<file path="src/rtl/seq_unsigned_divider.sv">
// Multi-cycle restoring unsigned divider: quotient = a / b, remainder = a % b.
// It processes ceil(a_width/num_cyc) quotient bits per cycle, so a result is
// ready exactly num_cyc cycles after start (plus one cycle per held cycle).
// Ports:
//   clk, rst_n   - rising-edge clock, asynchronous active-low reset
//   hold         - freeze an in-progress division (ignored when idle)
//   start        - begin a division; a and b are sampled on this edge
//   a, b         - unsigned dividend / divisor
//   complete     - 1 = results valid / idle, 0 = division in progress
//   divide_by_0  - b was zero for the current result
//   quotient     - registered quotient (all ones on divide by zero)
//   remainder    - registered remainder (a[b_width-1:0] on divide by zero)
module seq_unsigned_divider #(
  parameter int unsigned a_width = 8,
  parameter int unsigned b_width = 8,
  parameter int unsigned num_cyc = 3
) (
  input  logic               clk,
  input  logic               rst_n,
  input  logic               hold,
  input  logic               start,
  input  logic [a_width-1:0] a,
  input  logic [b_width-1:0] b,
  output logic               complete,
  output logic               divide_by_0,
  output logic [a_width-1:0] quotient,
  output logic [b_width-1:0] remainder
);

  // Bits per step; the dividend is zero-extended to a whole number of steps
  // so the final step absorbs any leftover bits without special casing.
  localparam int unsigned BPS = (a_width + num_cyc - 1) / num_cyc;
  localparam int unsigned TW  = BPS * num_cyc;
  localparam int unsigned CW  = $clog2(num_cyc);

  typedef enum logic {IDLE, BUSY} state_t;

  state_t             state;
  logic [CW-1:0]      cnt;
  logic [TW-1:0]      work;
  logic [a_width-1:0] q_work;
  logic [b_width-1:0] rem;
  logic [b_width-1:0] b_reg;
  logic [b_width-1:0] a_low;

  logic [TW-1:0]      work_nxt;
  logic [a_width-1:0] q_nxt;
  logic [b_width-1:0] rem_nxt;
  logic [b_width:0]   sh;

  // One step of BPS restoring shift-subtract iterations, MSB first.
  always_comb begin
    work_nxt = work;
    q_nxt    = q_work;
    rem_nxt  = rem;
    sh       = '0;
    for (int i = 0; i < int'(BPS); i++) begin
      sh       = {rem_nxt, work_nxt[TW-1]};
      work_nxt = work_nxt << 1;
      if (sh >= {1'b0, b_reg}) begin
        sh    = sh - {1'b0, b_reg};
        q_nxt = {q_nxt[a_width-2:0], 1'b1};
      end else begin
        q_nxt = {q_nxt[a_width-2:0], 1'b0};
      end
      // With b != 0 the difference is < b; with b == 0 the value is discarded.
      rem_nxt = sh[b_width-1:0];
    end
  end

  // Control and datapath registers; start overrides hold and any running division.
  always_ff @(posedge clk or negedge rst_n) begin
    if (!rst_n) begin
      state       <= IDLE;
      cnt         <= '0;
      work        <= '0;
      q_work      <= '0;
      rem         <= '0;
      b_reg       <= '0;
      a_low       <= '0;
      complete    <= 1'b0;
      divide_by_0 <= 1'b0;
      quotient    <= '0;
      remainder   <= '0;
    end else if (start) begin
      state    <= BUSY;
      cnt      <= '0;
      work     <= TW'(a);
      q_work   <= '0;
      rem      <= '0;
      b_reg    <= b;
      a_low    <= a[b_width-1:0];
      complete <= 1'b0;
    end else begin
      case (state)
        BUSY: begin
          if (!hold) begin
            work   <= work_nxt;
            q_work <= q_nxt;
            rem    <= rem_nxt;
            if (cnt == CW'(num_cyc - 1)) begin
              state    <= IDLE;
              cnt      <= '0;
              complete <= 1'b1;
              if (b_reg == '0) begin
                divide_by_0 <= 1'b1;
                quotient    <= '1;
                remainder   <= a_low;
              end else begin
                divide_by_0 <= 1'b0;
                quotient    <= q_nxt;
                remainder   <= rem_nxt;
              end
            end else begin
              cnt <= cnt + CW'(1);
            end
          end
        end
        default: state <= IDLE;
      endcase
    end
  end

endmodule

</file>
<file path="config.mk">
export PLATFORM = asap7
export DESIGN_NAME = seq_unsigned_divider
export DESIGN_NICKNAME = d
export VERILOG_FILES = /design/src/rtl/seq_unsigned_divider.sv
export SDC_FILE = /design/constraint.sdc
export NUM_CORES = 1
export LEC_CHECK = 0
export BUFFER_PORTS_ARGS = -buffer_cell BUFx2_ASAP7_75t_R
export CAP_MARGIN = 40
export CORE_MARGIN = 3
export CORE_UTILIZATION = 60
export CORNER = TC
export CTS_CLUSTER_SIZE = 8
export DETAILED_ROUTE_END_ITERATION = 10
export MAX_ROUTING_LAYER = M5
export PLACE_DENSITY = 0.81
export SETUP_SLACK_MARGIN = 5.0
export SYNTH_ARGS = -nofsm -noshare
export SYNTH_HDL_FRONTEND = slang
export SYNTH_SLANG_ARGS = --single-unit
</file>
<file path="constraint.sdc">
# times in ps, capacitances in fF
create_clock -name clk -period 2200 [get_ports clk]
set_input_delay 110 -clock clk [delete_from_list [all_inputs] [get_ports clk]]
set_output_delay 110 -clock clk [all_outputs]
set_load 2 [all_outputs]
</file>
Word level (Yosys, flattened, before mapping)
Index checks and enable logic that the tools add are counted.

operators by class
  add/subtract/negate cells = 4
  $lt $le $gt $ge = 3
  eq/ne operators = 2
  muxes and demuxes = 30
  bitwise gates (word level) = 2
  reductions and logical operators = 6

operator list
  operator             count
  $mux 8               8
  $ge 9x8->1           3
  $mux 9               3
  $sub 8x8->8          3
  $mux 5               3
  $mux 1               12
  $logic_not 8->1      1
  $mux 2               4
  $reduce_and 4->1     1
  $reduce_bool 2->1    2
  $reduce_and 3->1     1
  $add 2x1->2 const B  1
  $eq 2x2->1 const B   1
  $ne 2x1->1 const B   1
  $not 1->1            2
  $reduce_and 2->1     1

word-level totals
  register bits after elaboration = 59
  output and inout bits = 18
  logic and storage cells = 58

Logic depth before layout (Yosys ltp)
Gate-level depths: netlist (run 1).

  word-level depth = 9
  mapped depth = 25
  mapped depth without buffers = 22

Worst setup path after synthesis (run 1)
Ideal clock, no wire load.

  kind = flip-flop to flip-flop
  start = register b_reg[0]
  end = register rem[6]
  data arrival time = 736.8 ps
  path slack = 1,444.4 ps
  cell stages (with the launch flop) = 26
  path buffers = 3
  period minus slack after synthesis = 755.6 ps
  cells stage by stage = DFFASRHQNx1 > BUFx4f > INVx2 > AND2x2 > FAx1 > MAJx2 > AO21x1 > XNOR2x2 > AO21x1 > OAI21x1 > XNOR2x2 > OR3x1 > BUFx6f > OAI21x1 > BUFx3 > AND2x2 > XNOR2x2 > INVx1 > FAx1 > OA22x2 > AO22x1 > MAJx2 > MAJx2 > XNOR2x2 > AND4x1 > OR3x1

between the ends
  cells in the longest elaborated chain, start to end = 9
  elaborated cells on any way between the ends = 12

RTL lines
  element                                           RTL line  RTL
  from (decl)                                       43        logic [b_width-1:0] b_reg;
  from (signal assigned)                            79        b_reg <= '0;
  from (signal assigned)                            91        b_reg <= b;
  $sub 8x8->8 / $ge 9x8->1 (equally long branches)  61, 60
  $mux 8                                            60        if (sh >= {1'b0, b_reg}) begin
  $sub 8x8->8 / $ge 9x8->1 (equally long branches)  61, 60
  $mux 8                                            60
  $sub 8x8->8 / $ge 9x8->1 (equally long branches)  61, 60
  $mux 8 *                                          60
  $mux 8 *                                          97        if (!hold) begin
  $mux 8 *                                          95        case (state)
  $mux 8 *                                          85        end else if (start) begin
  to (signal assigned)                              100       rem <= rem_nxt;
  to (decl)                                         42        logic [b_width-1:0] rem;

Every way passes the cells marked *; elsewhere a longest branch is shown, timed or not. The select of a mux whose other input is x is not followed.
A chain may end at the register's enable or synchronous reset.

Final worst setup path (run 1)
  start = register b_reg[4]
  end = register rem[6]

The elaborated chain is that of the path after synthesis.

==> results of run 1 <==
[layout make-up]
| class | count | area [um2] |
|---|---|---|
| Tie cell | 59 | 2.58 |
| Inverter | 51 | 2.27 |
| Clock buffer | 11 | 0.933 |
| Clock inverter | 4 | 0.306 |
| Tap cell | 76 | 2.22 |
| Multi-Input combinational cell | 354 | 40.1 |
| Timing Repair Buffer | 40 | 3.31 |
| Fill cell | 591 | 34.6 |
| Sequential cell | 59 | 22.4 |
[cell usage after synthesis, types with 7 or more instances]
library cell | count | share of area
AND2x2 | 31 | 0.040
AND3x1 | 13 | 0.017
AND4x1 | 9 | 0.014
AO21x1 | 39 | 0.050
AOI21x1 | 9 | 0.016
AOI22x1 | 13 | 0.028
BUFx2 | 18 | 0.019
DFFASRHQNx1 | 59 | 0.33
INVx1 | 48 | 0.031
MAJx2 | 10 | 0.019
NAND2x1 | 34 | 0.044
NOR2x1 | 14 | 0.018
OA211x2 | 23 | 0.040
OA21x2 | 15 | 0.023
OAI21x1 | 28 | 0.048
OR2x2 | 7 | 0.0091
OR3x1 | 22 | 0.028
XNOR2x2 | 29 | 0.069
XOR2x2 | 7 | 0.017
[routing by layer]
layer / vias up / wire [um] / global-route usage
M2: 2767 / 523 / 0.141
M7: - / 0 / -
M1: 1818 / - / -
M5: 0 / 46 / 0.0176
M4: 51 / 178 / 0.0200
M3: 357 / 738 / 0.127
M6: 0 / 0 / -
[critical path: stages (launching register included)]
cell and delay [ps]:
DFFASRHQNx1 116, XNOR2x1 45, AND2x4 30, OA211x2 49
OAI21x1 38, AND2x2 35, AO21x1 46, OAI22x1 26
OR3x1 60, OAI21x1 72, AND2x2 39, XNOR2x2 36
INVx1 13, FAx1 33, OA22x2 34, AO22x1 34
MAJx2 32, MAJx2 29, XNOR2x2 36, AND4x1 32
OR3x1 17
[cells by family after synthesis]
group	Yosys count	share of synthesized area
adders and majority gates	13	0.0285
and+or+nand+nor	149	0.208
other	1	0.000647
xor gates and xnor gates	37	0.0880
buffers and inverters	82	0.0755
AOI/OAI and AO/OA	155	0.268
DFF	59	0.331
[power breakdown]
group	total, mW	internal [mW]	switching [mW]	leakage [nW]
Combinational	0.192	0.0885	0.104	37.5
Clock	0.0193	0.00718	0.0121	1.32
Sequential	0.0455	0.0367	0.00883	10.1
Total	0.257	0.132	0.125	48.9
[worst min path at each step]
stage / from / endpoint / slack, ps / cells after the start
floorplan: a_low[2] / a_low[2] / 53 / 1
global placement: work[2] / work[2] / 56 / 1
detailed placement: a_low[7] / a_low[7] / 57 / 1
CTS: q_work[4] / quotient[7] / 54 / 1
global route: rst_n / rem[1] / 54 / 2
finish: q_work[4] / quotient[7] / 54 / 1
[metrics by stage]
| step | power, mW | utilization | worst slack, ps |
|---|---|---|---|
| CTS | 0.255 | 0.678 | 1332 |
| global route | 0.266 | 0.682 | 1299 |
| detailed placement | 0.236 | 0.666 | 1341 |
| global placement | 0.234 | 0.666 | 1357 |
| floorplan | 0.224 | - | 1444 |
| finish | 0.257 | 0.682 | 1321 |
==> metrics, run 1 <==
status finished, final reports clean; Reg-to-Reg End rem[6]; vias per std cell 7.63; post-route non-filler standard cell count 654; flops & latches, synth 59; share of cells above drive strength 1 0.327; DPL Wire Length around 1.1 mm; pwr dens about 3500 nW/um2; remaining antenna violation count 0; worst-margin pin slew between 150 and 200 ps; area delta synth->final 9.58%; post_cts resized 0; setup TNS 0 ps; Via Count about 5000; grt ovf 0; fin crit share 0.399; final WL 1.49 mm; # IOs 38; R2R Path Start b_reg[4]; Die Footprint 276 um2; Antenna Cells 0; final hold vios 0; vias in the first global route 4428; largest net degree at the start of global routing 60; RSZ-0062 raised after global routing false; hold slack 53.9 ps; fin area 74.0 um2; Max Buffers Root-to-Sink 2; max FFs per register 9; gr usage total 0.0822; TritonCTS clock tree built; # placed instances 638; Placed Area 72.4 um2; Hold WC Path Type register to register; commonest non-fill, non-tap cells in the layout DFFASRHQNx1, TIEHIx1, INVx1, BUFx2, AO21x1; DIE WIDTH approximately 17 um; Initial Utilization 0.622; postcts setup bufs 0; Leak Pwr 48.9 nW; synth unique cells 42; Reg2Reg Depth 20; Critical Path RT 2247 ps; cell count after synthesis 496; fin nets a little under 600; cts-stage hold buffer count 0; first-pass GRT wire length approximately 2.3 mm; IO Port Bufs 37; CP Capture Point rem[6]; Worst-path clk slew 33 ps; Synth Warn # 1; Synth Cell Area 67.6 um2; critical path class register to register; Post-route DRC 0; CTS Sinks 59; Peak VDD IR between 0.001 and 0.0015 V; DR pass1 iterations 4; CORE AREA around 110 um2; worst-skew pair later-pin latency 65 ps; clk_skew between 6 and 7 ps; Max Slew Vio Count 0; Post-synth ARST share 1.00; root buffer cell BUFx2; Worst setup EP type register; die height 16.6 um; synthesized area per cell 0.136 um2; Synth Flop Type DFFASRHQNx1; beginning of the critical path b_reg[4]; total CTS buffers 9; Max-Cap Viols 0; R2R Setup Slk 1321 ps; Seq/Total Area, Yosys 0.331; Detailed Route Iter0 Violations 161; row count 38; relative slew slack 0.395; Worst setup SP type register; crit path DAT 926 ps; drt wl/cell about 2.3 um; Min Clock Period, post-route approximately 900 ps; Final setup viols 0; register with the most flip-flops work; Max FO, Critical Path 16; routability congestion estimate 0.640; Max H-tree Level 3; Achievable Freq 1.14 GHz
Power figures use the tool's default switching activity.
==> run 2: changes to the inputs <==
CORE_UTILIZATION = 55   (was 60)
PLACE_DENSITY = 0.79   (was 0.81)
clock period = 795 ps   (was 2200 ps; I/O delays follow)
==> metrics, run 2 (synthesis results as in run 1) <==
status finished, final reports clean; pwr dens 9630 nW/um2; fin nets 617; Min Clock Period, post-route 772 ps; Peak VDD IR 0.00455 V; commonest non-fill, non-tap cells in the layout DFFASRHQNx1, TIEHIx1, INVx1, BUFx2, AO21x1; clk_skew 4.38 ps; Leak Pwr 51.3 nW; Max-Cap Viols 0; worst-margin pin slew 227 ps; DR pass1 iterations 4; total power 0.735 mW; share of cells above drive strength 1 0.351; remaining antenna violation count 0; M2 WL 507 um; # IOs 38; vias per std cell around 7.5; register with the most flip-flops work; Critical Path RT 839 ps; DPL Wire Length 1.17 mm; max FFs per register 9; Reg-to-Reg End rem[0]; R2R Setup Slk 23 ps; relative slew slack 0.290; Max FO, Critical Path 13; first-pass GRT wire length approximately 2.4 mm; DIE WIDTH 17.1 um; final WL approximately 1.5 mm; fin worst setup slack 23.1 ps; worst-skew pair later-pin latency 63 ps; Max Slew Vio Count 0; beginning of the critical path b_reg[6]; Antenna Cells 0; TritonCTS clock tree built; IO Port Bufs 37; drt wl/cell 2.25 um; Detailed Route Iter0 Violations 162; Worst-path clk slew 23 ps; M4 Routed Length 202 um; Worst setup SP type register; setup TNS 0 ps; RSZ-0062 raised after global routing false; CP Capture Point rem[0]; Via Count roughly 5100; Max H-tree Level 3; crit path DAT 816 ps; dpl ws 33.2 ps; Achievable Freq ~1.3 GHz; Post-route DRC 0; CORE AREA 119 um2; area delta synth->final 12.9%; R2R Path Start b_reg[6]; vias in the first global route 4578; row count 40; grt ovf 0; gr usage total 0.0825; Hold WC Path Type input pin to register; die height 17.1 um; CTS Sinks 59; Final setup viols 0; root buffer cell BUFx4; Initial Utilization 0.568; final hold vios 0; Worst setup EP type register; fin crit share 0.971; critical path class register to register; Die Footprint 292 um2; largest net degree at the start of global routing 60; Reg2Reg Depth 18; post_cts resized 0; Max Buffers Root-to-Sink 2; routability congestion estimate 0.712; M3 WL 779 um; total CTS buffers 9
==> run 2: changes by cell type in the layout (fill, tap and decap cells not counted) <==
cell | previous run | this run
BUFx10 | 1 | 0
BUFx16f | 0 | 1
BUFx2 | 47 | 46
BUFx24 | 1 | 0
BUFx3 | 2 | 13
BUFx4 | 0 | 9
BUFx8 | 0 | 1
CKINVDCx5p33 | 0 | 1
INVx3 | 3 | 0
INVx4 | 1 | 4
INVx6 | 0 | 1
==> run 2: area by class of cell <==
class / instances / area [um2]
clock inverters: 6 / 0.787
inverters: 51 / 2.27
fillers: 610 / 42.7
repair buffers: 60 / 4.81
tie cells: 59 / 2.58
well taps: 80 / 2.33
flip-flops and latches: 59 / 22.4
clock buffers: 10 / 1.09
multi-input cells: 354 / 40.1
==> run 2: what timing repair did <==
item,in CTS,in global routing
hold buffers,8,1
endpoints found under the hold margin,14,7
setup buffers,0,0
setup endpoints to repair,0,0
==> run 2: power by group <==
part           leakage (nW)  internal (mW)  total, mW  switching (mW)
combinational          39.1          0.253      0.546           0.294
clock                  2.02         0.0286     0.0665          0.0378
sequential             10.1          0.102      0.122          0.0200
==> run 2: worst min-delay path by stage <==
stage	slack (ps)	startpoint	cells past startpoint	to
global placement	56	a_low[2]	1	a_low[2]
finish	10	b[2]	3	b_reg[2]
CTS	8	b[0]	3	b_reg[0]
global route	7	b[4]	3	b_reg[4]
floorplan	19	rst_n	0	a_low[0]
detailed placement	57	work[2]	1	work[2]
==> run 2: worst max-delay path, cell delays in order (launching register included) <==
cell,delay (ps)
DFFASRHQNx1,95
XOR2x2,55
NOR3x1,23
NAND3x1,31
NAND2x1,28
OA211x2,38
AO21x1,45
OAI22x1,30
OA21x2,49
OAI21x1,21
BUFx3,34
OA211x2,52
XNOR2x2,35
AND4x1,30
AO32x1,36
AO21x2,38
NOR2x1,31
OR5x1,56
NAND3x1,18
==> run 2: metrics by stage <==
stage | instances | util | area, um2 | hold slack [ps]
6_report | 679 | 0.641 | 76.3 | 9.78
4_1_cts | 677 | 0.638 | 75.9 | 8.49
2_1_floorplan | 554 | - | 70.1 | 18.6
5_1_grt | 679 | 0.641 | 76.3 | 7.34
3_5_place_dp | 653 | 0.617 | 73.4 | 57.1
3_3_place_gp | 653 | 0.617 | 73.4 | 55.6
==> run 2: layer usage <==
| layer | GRT usage | share of wire |
|---|---|---|
| M2 | 0.135 | 0.33 |
| M3 | 0.131 | 0.51 |
| M4 | 0.0260 | 0.13 |
| M5 | 0.0140 | 0.027 |
| M6 | - | 0 |
| M7 | - | 0 |
==> run 3: changes to the inputs <==
CORE_MARGIN = 1.2   (was 3)
RECOVER_POWER = 25   (was not set)
==> metrics, run 3 (synthesis results as in run 1) <==
status finished, final reports clean; share of cells above drive strength 1 0.349; Flop pwr share 0.166; total CTS buffers 9; M3 WL 733 um; remaining antenna violation count 0; CORE AREA roughly 120 um2; M2 Use GR 0.230; M4 GRT Util 0.0214; vias per std cell 7.53; Reg-to-Reg End rem[0]; Final setup viols 0; crit path DAT 817 ps; Final Util 0.637; Worst-path clk slew 21 ps; pwr dens 9700 nW/um2; sw frac 0.472; first-pass GRT wire length 2.30 mm; Hold WC Path Type input pin to register; Antenna Cells 0; Via Count roughly 5100; Min Clock Period, post-route 774 ps; busiest layer in global routing M2; Critical Path RT 838 ps; Power Internal 0.388 mW; Gate power share 0.743; commonest non-fill, non-tap cells in the layout DFFASRHQNx1, TIEHIx1, BUFx2, INVx1, AO21x1; fillers 605; Worst setup EP type register; CTS Sinks a little under 60; IO Port Bufs 37; fin crit share 0.974; grt ovf 0; clk_skew 4.30 ps; M2 WL approximately 500 um; M4 Routed Length 162 um; largest net degree at the start of global routing 60; R2R Setup Slk ~21 ps; fin area 75.8 um2; worst-margin pin slew 235 ps; Max FO, Critical Path 13; Clock Power Share 0.092; final hold vios 0; hold path start a[7]; Post-route DRC 0; DPL Wire Length 1.08 mm; DR pass1 iterations 4; Reg2Reg Depth 18; max FFs per register 9; Max-Cap Viols 0; grt M3 use 0.198; R2R Path Start b_reg[6]; dpl ws 34.6 ps; die height 13.5 um; Peak VDD IR around 0.0043 V; Worst setup SP type register; fin worst setup slack 20.9 ps; Placed Area 73.4 um2; DIE WIDTH 13.5 um; Die Footprint between 150 and 200 um2; Initial Utilization 0.568; RSZ-0062 raised after global routing false; root buffer cell BUFx4; Leak Pwr slightly above 50 nW; relative slew slack 0.266; Max Buffers Root-to-Sink 2; register with the most flip-flops work; post-route non-filler standard cell count 678; setup TNS 0 ps; Achievable Freq 1.29 GHz; critical path class register to register; # IOs 38; Max Slew Vio Count 0; final WL 1.45 mm; routability congestion estimate 0.705; area delta synth->final 12.1%; CP Capture Point rem[0]; drt wl/cell 2.13 um; # placed instances ~650; fin nets 616; Switch Pwr 0.347 mW; Max H-tree Level 3; vias in the first global route 4614; Detailed Route Iter0 Violations 122; beginning of the critical path b_reg[6]; gr usage total 0.127; TritonCTS clock tree built; worst-skew pair later-pin latency 63 ps; row count 40
-- run 3: cell types whose count changed in the layout (fill, tap and decap cells not counted) --
cell,delta
BUFx16f,-1
BUFx10,+1
INVx6,-1
INVx4,-4
INVx5,+1
BUFx3,-1
CKINVDCx5p33,-1
INVx3,+2
BUFx2,+3
-- run 3: worst min-delay path by stage --
| stage | to | slack [ps] | cells after the start |
|---|---|---|---|
| after floorplan | a_low[0] | 19 | 0 |
| after global placement | a_low[2] | 55 | 1 |
| after detailed placement | a_low[7] | 57 | 1 |
| after CTS | a_low[5] | 0.02 | 3 |
| after global routing | a_low[7] | 2 | 3 |
| final | a_low[7] | 3 | 3 |
-- run 3: critical path, stage by stage (launching register included) --
cell         delay (ps)
DFFASRHQNx1          96
XOR2x2               55
NOR3x1               23
NAND3x1              32
NAND2x1              29
OA211x2              39
AO21x1               45
OAI22x1              31
OA21x2               49
OAI21x1              20
BUFx3                34
OA211x2              53
XNOR2x2              35
AND4x1               29
AO32x1               37
AO21x2               38
NOR2x1               30
OR5x1                56
NAND3x1              18
-- run 3: power by group through the flow --
| stage | combinational (mW) | sequential, mW | clock [mW] |
|---|---|---|---|
| 6_report | 0.546 | 0.122 | 0.0672 |
| 5_1_grt | 0.562 | 0.123 | 0.0705 |
| 4_1_cts | 0.537 | 0.122 | 0.0678 |
| 3_5_place_dp | 0.535 | 0.124 | 0 |
| 3_3_place_gp | 0.531 | 0.124 | 0 |
| 2_1_floorplan | 0.499 | 0.120 | 0 |
-- run 3: layout make-up --
cell class | count | area, um2 | area share
clock buffer | 13 | 1.44 | 0.0190
clock inverter | 3 | 0.248 | 0.00327
inverter | 51 | 2.27 | 0.0300
multi-input combinational | 354 | 40.1 | 0.529
sequential | 59 | 22.4 | 0.295
tap | 80 | 2.33 | 0.0308
tie | 59 | 2.58 | 0.0341
timing repair buffer | 59 | 4.48 | 0.0591
-- run 3: per-layer routing --
metal,vias up,share of wire
M7,-,0
M6,0,0
M5,0,0.030
M4,47,0.11
M3,399,0.51
M2,2801,0.35
M1,1857,-
-- run 3: what timing repair did --
| item | 4_1_cts | 5_1_grt |
|---|---|---|
| setup buffers | 0 | 0 |
| hold endpoints to repair | 7 | 14 |
| hold buffers | 4 | 4 |
| gates resized for setup | 0 | 0 |
-- run 3: through the flow --
step / total power [mW] / hold slack [ps]
2_1_floorplan: 0.619 / 18.6
3_3_place_gp: 0.655 / 55.1
3_5_place_dp: 0.658 / 57.1
4_1_cts: 0.727 / 0.0191
5_1_grt: 0.756 / 1.54
6_report: 0.735 / 2.70
